==> src/rtl/instruction_fetch_unit_pkg.sv <==
// Purpose: shared widths, depth and fetch-state encodings for the instruction fetch unit.
// Latency: n/a (definitions only).
// Backpressure: n/a.
package instruction_fetch_unit_pkg;
  localparam int IMEM_ADDR_W = 4;
  localparam int IMEM_DEPTH  = 15;
  localparam int INSTR_W     = 32;

  // Encoding 3 is unused; the FSM recovers from it to FS_IDLE.
  typedef enum logic [1:0] {
    FS_IDLE  = 2'd0,
    FS_FETCH = 2'd1,
    FS_DONE  = 2'd2
  } fetch_state_t;
endpackage

==> src/rtl/instruction_fetch_unit_pc_register.sv <==
// Purpose: program counter register, priority load > increment > hold.
// Latency: new value visible one cycle after load_en/inc_en.
// Backpressure: none; the caller gates inc_en.
// Ports: clk, reset (async active-high), load_en/load_val, inc_en, pc.
module instruction_fetch_unit_pc_register #(
  parameter int ADDR_W = 4
) (
  input  logic              clk,
  input  logic              reset,
  input  logic              load_en,
  input  logic [ADDR_W-1:0] load_val,
  input  logic              inc_en,
  output logic [ADDR_W-1:0] pc
);
  always_ff @(posedge clk or posedge reset) begin
    if (reset) begin
      pc <= '0;
    end else if (load_en) begin
      pc <= load_val;
    end else if (inc_en) begin
      pc <= pc + 1'b1;
    end
  end
endmodule

==> src/rtl/instruction_fetch_unit.sv <==
// Purpose: owns the PC, reads the combinational instruction memory and registers each word into IF/ID.
// Latency: pc presented in cycle N -> if_valid in cycle N+1; one word per cycle at full throughput.
// Backpressure: if_valid && !if_ready holds pc, if_instr and if_pc; redirect flushes even while stalled.
// Ports: clk, reset, start | imem_addr, imem_read_en, imem_instr | redirect_en, redirect_pc |
//        if_valid, if_ready, if_instr, if_pc | busy, done.
module instruction_fetch_unit
  import instruction_fetch_unit_pkg::*;
#(
  parameter int ADDR_W    = IMEM_ADDR_W,
  parameter int DATA_W    = INSTR_W,
  parameter int MEM_DEPTH = IMEM_DEPTH
) (
  input  logic              clk,
  input  logic              reset,
  input  logic              start,
  output logic [ADDR_W-1:0] imem_addr,
  output logic              imem_read_en,
  input  logic [DATA_W-1:0] imem_instr,
  input  logic              redirect_en,
  input  logic [ADDR_W-1:0] redirect_pc,
  output logic              if_valid,
  input  logic              if_ready,
  output logic [DATA_W-1:0] if_instr,
  output logic [ADDR_W-1:0] if_pc,
  output logic              busy,
  output logic              done
);
  localparam logic [ADDR_W-1:0] LAST_PC = ADDR_W'(MEM_DEPTH - 1);
  // One extra bit so a depth of 2**ADDR_W still compares correctly.
  localparam logic [ADDR_W:0]   DEPTH_X = (ADDR_W + 1)'(MEM_DEPTH);

  fetch_state_t      state;
  logic [ADDR_W-1:0] pc;
  logic              load;
  logic              at_last;
  logic              redirect_ok;
  logic              pc_load;
  logic [ADDR_W-1:0] pc_load_val;
  logic              pc_inc;

  assign load        = (state == FS_FETCH) && (!if_valid || if_ready);
  assign at_last     = (pc == LAST_PC);
  assign redirect_ok = ({1'b0, redirect_pc} < DEPTH_X);

  assign imem_addr    = pc;
  assign imem_read_en = (state == FS_FETCH);
  assign busy         = (state == FS_FETCH);
  assign done         = (state == FS_DONE);

  // PC control; an out-of-range redirect leaves pc where it is.
  always_comb begin
    pc_load     = 1'b0;
    pc_load_val = '0;
    pc_inc      = 1'b0;
    case (state)
      FS_IDLE: begin
        if (start) pc_load = 1'b1;
      end
      FS_FETCH: begin
        if (redirect_en) begin
          if (redirect_ok) begin
            pc_load     = 1'b1;
            pc_load_val = redirect_pc;
          end
        end else if (load && !at_last) begin
          pc_inc = 1'b1;
        end
      end
      FS_DONE: begin
        if (redirect_en) begin
          if (redirect_ok) begin
            pc_load     = 1'b1;
            pc_load_val = redirect_pc;
          end
        end else if (start) begin
          pc_load = 1'b1;
        end
      end
      default: pc_load = 1'b1;
    endcase
  end

  instruction_fetch_unit_pc_register #(.ADDR_W(ADDR_W)) u_pc (
    .clk      (clk),
    .reset    (reset),
    .load_en  (pc_load),
    .load_val (pc_load_val),
    .inc_en   (pc_inc),
    .pc       (pc)
  );

  // Fetch FSM and IF/ID output register.
  always_ff @(posedge clk or posedge reset) begin
    if (reset) begin
      state    <= FS_IDLE;
      if_valid <= 1'b0;
      if_instr <= '0;
      if_pc    <= '0;
    end else begin
      case (state)
        FS_IDLE: begin
          if_valid <= 1'b0;
          if (start) state <= FS_FETCH;
        end
        FS_FETCH: begin
          if (redirect_en) begin
            // Flush wins over load: a word accepted this cycle still transfers.
            if_valid <= 1'b0;
            state    <= redirect_ok ? FS_FETCH : FS_DONE;
          end else if (load) begin
            if_valid <= 1'b1;
            if_instr <= imem_instr;
            if_pc    <= pc;
            if (at_last) state <= FS_DONE;
          end
        end
        FS_DONE: begin
          if (redirect_en) begin
            if_valid <= 1'b0;
            state    <= redirect_ok ? FS_FETCH : FS_DONE;
          end else if (start) begin
            // Restart drops any last word still waiting for decode.
            if_valid <= 1'b0;
            state    <= FS_FETCH;
          end else if (if_valid && if_ready) begin
            if_valid <= 1'b0;
          end
        end
        default: begin
          state    <= FS_IDLE;
          if_valid <= 1'b0;
        end
      endcase
    end
  end
endmodule

==> config.mk <==
export PLATFORM = asap7
export DESIGN_NAME = instruction_fetch_unit
export DESIGN_NICKNAME = d
export VERILOG_FILES = /design/src/rtl/instruction_fetch_unit_pkg.sv /design/src/rtl/instruction_fetch_unit_pc_register.sv /design/src/rtl/instruction_fetch_unit.sv
export SDC_FILE = /design/constraint.sdc
export NUM_CORES = 1
export LEC_CHECK = 0
export ABC_AREA = 1
export BUFFER_PORTS_ARGS = -buffer_cell BUFx2_ASAP7_75t_R
export CAP_MARGIN = 20
export CORE_UTILIZATION = 47
export CORNER = TC
export CTS_BUF_LIST = BUFx8_ASAP7_75t_R
export DETAILED_ROUTE_END_ITERATION = 12
export PLACE_DENSITY_LB_ADDON = 0.2
export SLEW_MARGIN = 15
export SYNTH_ARGS = -nofsm -noshare
export SYNTH_HDL_FRONTEND = slang
export SYNTH_SLANG_ARGS = --single-unit
==> constraint.sdc <==
# times in ps, capacitances in fF
create_clock -name clk -period 240 [get_ports clk]
set_input_delay 48 -clock clk [delete_from_list [all_inputs] [get_ports clk]]
set_output_delay 48 -clock clk [all_outputs]
set_load 2 [all_outputs]
# Word level (Yosys, flattened, before mapping)

Cells that the tools add are included.

Bits in registers: 43
Input port bits: 41

Add/sub/neg operators: 1
Magnitude comparators: 1
Multiplexer cells: 26
Eq/ne operators: 6
Bitwise logic cells: 1
Reductions and logical operators: 12

Operator list:

| cell                                                                   | count |
|---|---|
| 4-bit two-way mux                                                      | 5 |
| 1-bit two-way mux                                                      | 12 |
| 2-bit two-way mux                                                      | 6 |
| 3-bit by 2-bit != test with 1-bit output (second input constant)       | 2 |
| 2-bit case mux with 3 select lines                                     | 1 |
| 4-bit by 1-bit adder with 4-bit output (second input constant)         | 1 |
| 4-bit equality test (second input constant)                            | 1 |
| 4-bit < comparator (second input constant)                             | 1 |
| 4-bit by 3-bit != test with 1-bit output (second input constant)       | 1 |
| 2-bit AND reduction                                                    | 2 |
| 1-bit logical AND                                                      | 3 |
| 1-bit case mux with 3 select lines                                     | 1 |
| 3-bit AND reduction                                                    | 1 |
| 2-bit by 1-bit equality test with 1-bit output (second input constant) | 1 |
| 2-bit equality test (second input constant)                            | 1 |
| 1-bit logical NOT                                                      | 2 |
| 2-bit logical NOT                                                      | 1 |
| 1-bit case mux with 2 select lines                                     | 1 |
| 2-bit nonzero test                                                     | 1 |
| 2-bit OR reduction                                                     | 1 |
| 1-bit logical OR                                                       | 1 |
| 1-bit NOT                                                              | 1 |

# Depth between registers and ports, before layout

Gate-level depths: netlist (run 1).

Depth after elaboration: 9
Gate-level depth with buffers: 7
Depth with buffers taken out: 7

# By module

Synthesis (run 1) repeated with hierarchy kept, for this count alone.

Cells, all modules: 231
Area, all modules: 33.476 um^2

Modules (own cells, without submodules):

| module                             | instances | area an instance (um^2) | sequential area each (um^2) | cells each |
|---|---|---|---|---|
| instruction_fetch_unit             | 1         | 29.247                  | 14.784                      | 200 |
| instruction_fetch_unit_pc_register | 1         | 4.228                   | 1.516                       | 31 |

# Worst setup path before layout (run 1)

No wires, ideal clock.

Path type: register to register
From: register state[1]
To: register u_pc.pc[3]
Setup slack: -15.2 ps
Arrival: 229.2 ps
Setup time: 26.0 ps
Cell stages (with the launch flop): 8
Path buffers: 0
Data required time: 214.0 ps
Path through: DFFASRHQNx1 -> INVx3 -> NOR2x2 -> NOR2x2 -> OAI21x1 -> NOR2x2 -> AND2x4 -> AOI21x1

Word-level cells in the longest chain between the ends: 7
Elaborated cells on any way between the ends: 13

RTL lines:

| what                                             | line                                     | source |
|---|---|---|
| start: declaration                               | instruction_fetch_unit.sv:32             | `fetch_state_t state;` |
| start signal: assignment                         | instruction_fetch_unit.sv:109            | `state <= redirect_ok ? FS_FETCH : FS_DONE;` |
| start signal: assignment                         | instruction_fetch_unit.sv:120            | `state <= redirect_ok ? FS_FETCH : FS_DONE;` |
| 2-bit by 1-bit equality test with 1-bit output * | -                                        |  |
| net busy                                         | instruction_fetch_unit.sv:25             | `output logic busy,` |
| 1-bit logical AND                                | instruction_fetch_unit.sv:41             | `assign load = (state == FS_FETCH) && (!if_valid \|\| if_ready);` |
| 1-bit logical AND                                | instruction_fetch_unit.sv:65             | `end else if (load && !at_last) begin` |
| 1-bit two-way mux                                | instruction_fetch_unit.sv:65             |  |
| 1-bit two-way mux                                | instruction_fetch_unit.sv:60             | `if (redirect_en) begin` |
| 1-bit two-way mux                                | instruction_fetch_unit.sv:55             | `case (state)` |
| 2-bit nonzero test (no line)                     | -                                        |  |
| end signal: assignment                           | instruction_fetch_unit_pc_register.sv:19 | `pc <= load_val;` |
| end signal: assignment                           | instruction_fetch_unit_pc_register.sv:21 | `pc <= pc + 1'b1;` |
| end: declaration                                 | instruction_fetch_unit_pc_register.sv:13 | `output logic [ADDR_W-1:0] pc` |

Mark *: on every way through the listed nets, which the timed path passes. The rest lies on a longest branch.
A chain may end at the register's enable or synchronous reset.

# Final worst setup path (run 1)

From: register state[0]
To: output port imem_read_en

Word-level cells in the longest chain between the ends: 1

RTL lines:

| what                                           | line                         | source |
|---|---|---|
| 2-bit by 1-bit equality test with 1-bit output | instruction_fetch_unit.sv:46 | `assign imem_read_en = (state == FS_FETCH);` |
| end: declaration                               | instruction_fetch_unit.sv:17 | `output logic imem_read_en,` |

Every way passes these cells.

==> metrics, run 1 <==
status=complete, no violations; DRC=0; mapped cell area=31.0 um2; Relative slew margins=0.579; Critical Path AT=191 ps; First-pass DRT Iterations=4; global-route wire length before repair=941 um; register area share after synthesis=0.526; RSZ-0062 raised after global routing=yes; worst hold slack=18.5 ps; final-report hold violation count=0; final wirelength=614 um; WHS Path Cells=2; fin crit share=0.994; maximum root-to-sink buffer count=2; CTS root buf=BUFx8; GPL Wtd Cong=0.511; detailed-placement wirelength estimate=457 um; sw frac=0.398; Sum Neg Setup Slack=0 ps; Cells after DPL=405; Logic pwr share=0.538; CP max-delay cell=DFFASRHQNx1; Initial Util=0.492; critical path class=reg2out; Final Critical Period=239 ps; row cnt=29; per-cell routed wire length=1.48 um; Clk network pwr share=0.123; largest net degree at the start of global routing=44; cells after synthesis=219; top cells by area, synth=DFFASRHQNx1, NOR2x1, AO21x1; Worst-Skew Late Latency=48 ps; total gr overflow=0; Synth top area share=0.526; die height=10.1 um; Core Area=63.0 um2; clock transition at the registers of the reported paths=18 ps; Routed Antenna Nets=0; Antenna Cells=0; min-delay worst type=in2reg; H-tree Lvls=2; largest area contributor in the netlist=DFFASRHQNx1; vias after detailed routing=2305; Levels on crit path=3; crit-path cells=BUFx3 > NOR2x2 > BUFx3; YS warnings=1; post-synthesis register bit count=43; max incr delay on CP=71 ps; I/O Buffers=84; Setup-failing EPs final=0; I/O Pins=85; Switching Power=0.000508 W; Pint=0.000770 W; max-slew violations=0; Max Freq=4190 MHz; Peak supply drop=6.67 mV; CP Capture Type=primary output; via density per instance=5.54; Static Leakage=27.9 nW; die area=102 um2; Cell Count, Final, Fillers Out=416; DRC violation total after the first TritonRoute iteration=58; GRT Overall Usage=0.0723; clk_skew=2.49 ps; Reg2Reg Depth=8; share of layout cells above drive strength 1=0.349; CTS tree=built; Req. time, crit path=192 ps; CP bufs+invs=2; Final nets=398; Cell variety after synth=22; max cap viols=0; Crit path top cell by count=BUFx3; worst-margin pin slew=135 ps; syn_area_per_cell=0.141 um2; # clock sinks=43; critical path's top delay family=flip-flops; total CTS buffers=5; area delta synth->final=38.9%; most common cell after layout, fill and taps aside=BUFx2; sequential share of power=0.339; CP Launch Type=flop; number of global-route vias before repair=2207; crit-path max FO=4; Chip Width=10.1 um; Power per Cell Area=29700 nW/um2; most frequent cells in the layout=BUFx2, INVx1, DFFASRHQNx1, TIEHIx1, NOR2x1
## per-stage QoR
| stage | util | total power (W) | instance area [um2] | setup slack [ps] |
|---|---|---|---|---|
| 6_report | 0.683 | 0.00128 | 43.0 | 1.40 |
| 5_1_grt | 0.683 | 0.00133 | 43.0 | -3.19 |
| 4_1_cts | 0.670 | 0.00125 | 42.2 | -1.37 |
| 3_5_place_dp | 0.650 | 0.00109 | 41.0 | 0.301 |
| 3_3_place_gp | 0.650 | 0.00109 | 41.0 | 9.57 |
| 2_1_floorplan | - | 0.000906 | 33.0 | -13.5 |
## flip-flops by register name, summed over array words and instances, names as in the netlist
register  count
if_instr     32
if_pc         4
u_pc.pc       4
state         2
if_valid      1
## repair_timing
| action | CTS | global route |
|---|---|---|
| pin swaps | 0 | 1 |
| setup buffers | 1 | 2 |
| gates resized for setup | 1 | 13 |
| cloned | 0 | 2 |
| setup endpoints to repair | 3 | 42 |
| hold buffers | 0 | 0 |
## Yosys cell counts
cell         number
NOR3x1            1
NAND2x1           6
OAI21x1           7
XOR2x2            2
INVx1            43
DFFASRHQNx1      43
OR4x1             1
NOR2x1           42
AO21x1           38
BUFx3             2
AND2x4            1
NOR2x2            4
INVx3             1
AND3x1            1
AO32x1            1
BUFx4f            3
AND2x2            5
NAND3x1           5
TIEHIx1           1
INVx2             2
AOI21x1           5
BUFx2             5
## metal layers
metal | track usage | routed length, um | vias up | share of wire
M3 | 0.142 | 286 | 157 | 0.47
M7 | 0 | 0 | - | 0
M1 | - | - | 893 | -
M2 | 0.150 | 212 | 1200 | 0.35
M4 | 0.0280 | 69 | 55 | 0.11
M5 | 0.0359 | 45 | 0 | 0.073
M6 | 0 | 0 | 0 | 0
## kinds of logic after synthesis
family | Yosys count | synth area share
flip-flops | 43 | 0.526
AND/OR/NAND/NOR | 66 | 0.210
other | 1 | 0.00141
buffers and inverters | 56 | 0.0955
AO/OA/AOI/OAI | 51 | 0.156
XOR/XNOR | 2 | 0.0104
## power by group through the flow
stage / Combinational [W] / Clock, W / Sequential (W)
2_1_floorplan: 0.000466 / 0 / 0.000440
3_3_place_gp: 0.000648 / 0 / 0.000438
3_5_place_dp: 0.000655 / 0 / 0.000439
4_1_cts: 0.000659 / 0.000160 / 0.000434
5_1_grt: 0.000723 / 0.000166 / 0.000441
6_report: 0.000687 / 0.000157 / 0.000434
## cell type report
| type | count | area [um2] |
|---|---|---|
| multi-input combinational | 119 | 11.9 |
| inverter | 46 | 2.07 |
| fill | 366 | 20.0 |
| clock buffer | 5 | 0.875 |
| tap | 58 | 1.69 |
| timing repair buffer | 99 | 7.99 |
| tie | 43 | 1.88 |
| clock inverter | 3 | 0.292 |
| sequential | 43 | 16.3 |
## worst paths after layout
check / from / end / slack, ps
max: state[0] / imem_read_en / 1
min in group asynchronous: reset / if_instr[5] / 37
min: imem_instr[30] / if_instr[30] / 18
max in group asynchronous: reset / state[0] / 166
min reg2reg: if_instr[17] / if_instr[17] / 76
max reg2reg: state[0] / u_pc.pc[0] / 7
No activity file was read; power rests on OpenSTA's default activity.
==> run 2, diff against run 1 <==
--- a/config.mk
+++ b/config.mk
@@ -12,7 +12,7 @@
 export CORNER = TC
 export CTS_BUF_LIST = BUFx8_ASAP7_75t_R
 export DETAILED_ROUTE_END_ITERATION = 12
-export PLACE_DENSITY_LB_ADDON = 0.2
+export PLACE_DENSITY = 0.89
 export SLEW_MARGIN = 15
 export SYNTH_ARGS = -nofsm -noshare
 export SYNTH_HDL_FRONTEND = slang
==> run 2 against run 1 <==
Net effect:
- utilization is 0.46 points lower
- die area stayed put
- design area is 0.68% lower
- critical path depth stayed put
- sequential share of layout area is 0.26 points higher
- flip-flop and latch count stayed put
- largest power group unchanged
==> metrics, run 2 (synthesized netlist as in run 1, its figures left out) <==
CP Capture Type=primary output; Setup-failing EPs final=0; Worst-Skew Late Latency=48 ps; First-pass DRT Iterations=2; number of global-route vias before repair=2278; most common cell after layout, fill and taps aside=BUFx2; maximum root-to-sink buffer count=2; # clock sinks=43; area delta synth->final=37.9%; Chip Width=10.1 um; vias after detailed routing=2299; row cnt=29; DR WL M3=293 um; via density per instance=5.53; crit-path max FO=5; die height=10.1 um; pre-CTS WS=-12.7 ps; hold_buf cts=0; Max Freq=4260 MHz; Req. time, crit path=192 ps; Final Cell Area=42.7 um2; Final Critical Period=235 ps; M4 global-route usage=0.0361; Core Area=63.0 um2; RSZ-0062 raised after global routing=yes; total gr overflow=0; die area=102 um2; PnR worst setup slack=5.13 ps; Cells after DPL=403; I/O Pins=85; status=complete, no violations; Static Leakage=27.3 nW; I/O Buffers=84; max cap viols=0; total CTS buffers=5; final wirelength=623 um; critical path class=reg2out; DRC violation total after the first TritonRoute iteration=56; M2 WL=202 um; grt peak-use layer=M2; Cell Area, Placed=40.9 um2; largest net degree at the start of global routing=53; max-slew violations=0; GRT Overall Usage=0.0745; Antenna Cells=0; CTS tree=built; share of layout cells above drive strength 1=0.344; clock transition at the registers of the reported paths=17 ps; most frequent cells in the layout=BUFx2, INVx1, DFFASRHQNx1, TIEHIx1, NOR2x1; fin crit share=0.979; Cell Count, Final, Fillers Out=416; CP Launch Type=flop; Initial Util=0.492; worst-margin pin slew=134 ps; Relative slew margins=0.580; Largest register FFs=32; M4 WL=87 um; H-tree Lvls=2; Power per Cell Area=29500 nW/um2; Final nets=398; Critical Path AT=187 ps; Routed Antenna Nets=0; final-report hold violation count=0; M3 usage=0.147; Largest regs=if_instr x32, if_pc x4, u_pc.pc x4; CTS root buf=BUFx8; detailed-placement wirelength estimate=485 um; DRC=0; min-delay worst type=in2reg; clk_skew=2.88 ps; global-route wire length before repair=987 um; Peak supply drop=7.88 mV; Filler Cell Count=344; GPL Wtd Cong=0.508; per-cell routed wire length=1.50 um; GR Util M2=0.153; Reg with most FFs=if_instr
run 2: cell type report:
type	count	area, um2	area share
tap	58	1.69	0.0396
timing repair buffer	99	7.86	0.184
clock buffer	5	0.875	0.0205
clock inverter	3	0.190	0.00444
sequential	43	16.3	0.381
multi-input combinational	119	11.9	0.278
tie	43	1.88	0.0440
inverter	46	2.07	0.0484
run 2: layer usage:
metal / vias up / part of all wire
M6: 0 / 0
M1: 893 / -
M5: 0 / 0.064
M2: 1186 / 0.32
M3: 172 / 0.47
M7: - / 0
M4: 48 / 0.14
run 2: report_power, final:
part	leakage, nW	internal [W]	switching, W	total [W]
Combinational	18.6	0.000331	0.000351	0.000682
Sequential	7.29	0.000356	0.0000777	0.000434
Clock	1.37	0.0000752	0.0000710	0.000146
run 2: critical path, stage by stage, from the launching register on:
cell,delay (ps)
DFFASRHQNx1,70
BUFx3,28
NOR2x2,18
BUFx3,23
run 2: through the flow:
stage	utilization	total power, W	hold WS, ps	TNS [ps]
after floorplan	-	0.000906	55.9	-49.0
after global placement	0.648	0.00108	72.6	-23.2
after detailed placement	0.648	0.00109	72.7	-250
after CTS	0.665	0.00124	19.6	-64.1
after global routing	0.678	0.00131	18.8	-4.41
final	0.678	0.00126	19.2	0
run 2: final timing paths:
| path | from | endpoint | slack, ps | cells after the start |
|---|---|---|---|---|
| max in group asynchronous | reset | if_instr[0] | 165 | 3 |
| max | state[0] | busy | 5 | 3 |
| min reg2reg | if_pc[0] | if_pc[0] | 76 | 2 |
| min | imem_instr[23] | if_instr[23] | 19 | 2 |
| min in group asynchronous | reset | if_instr[6] | 37 | 3 |
| max reg2reg | state[0] | if_instr[8] | 9 | 5 |
run 2: repair_timing:
action                                  4_1_cts  5_1_grt
endpoints found under the setup margin       38       43
setup buffers                                 1        4
endpoints found under the hold margin         0        0
cloned                                        0        1
pin swaps                                     0        1
resized for setup                             0        7
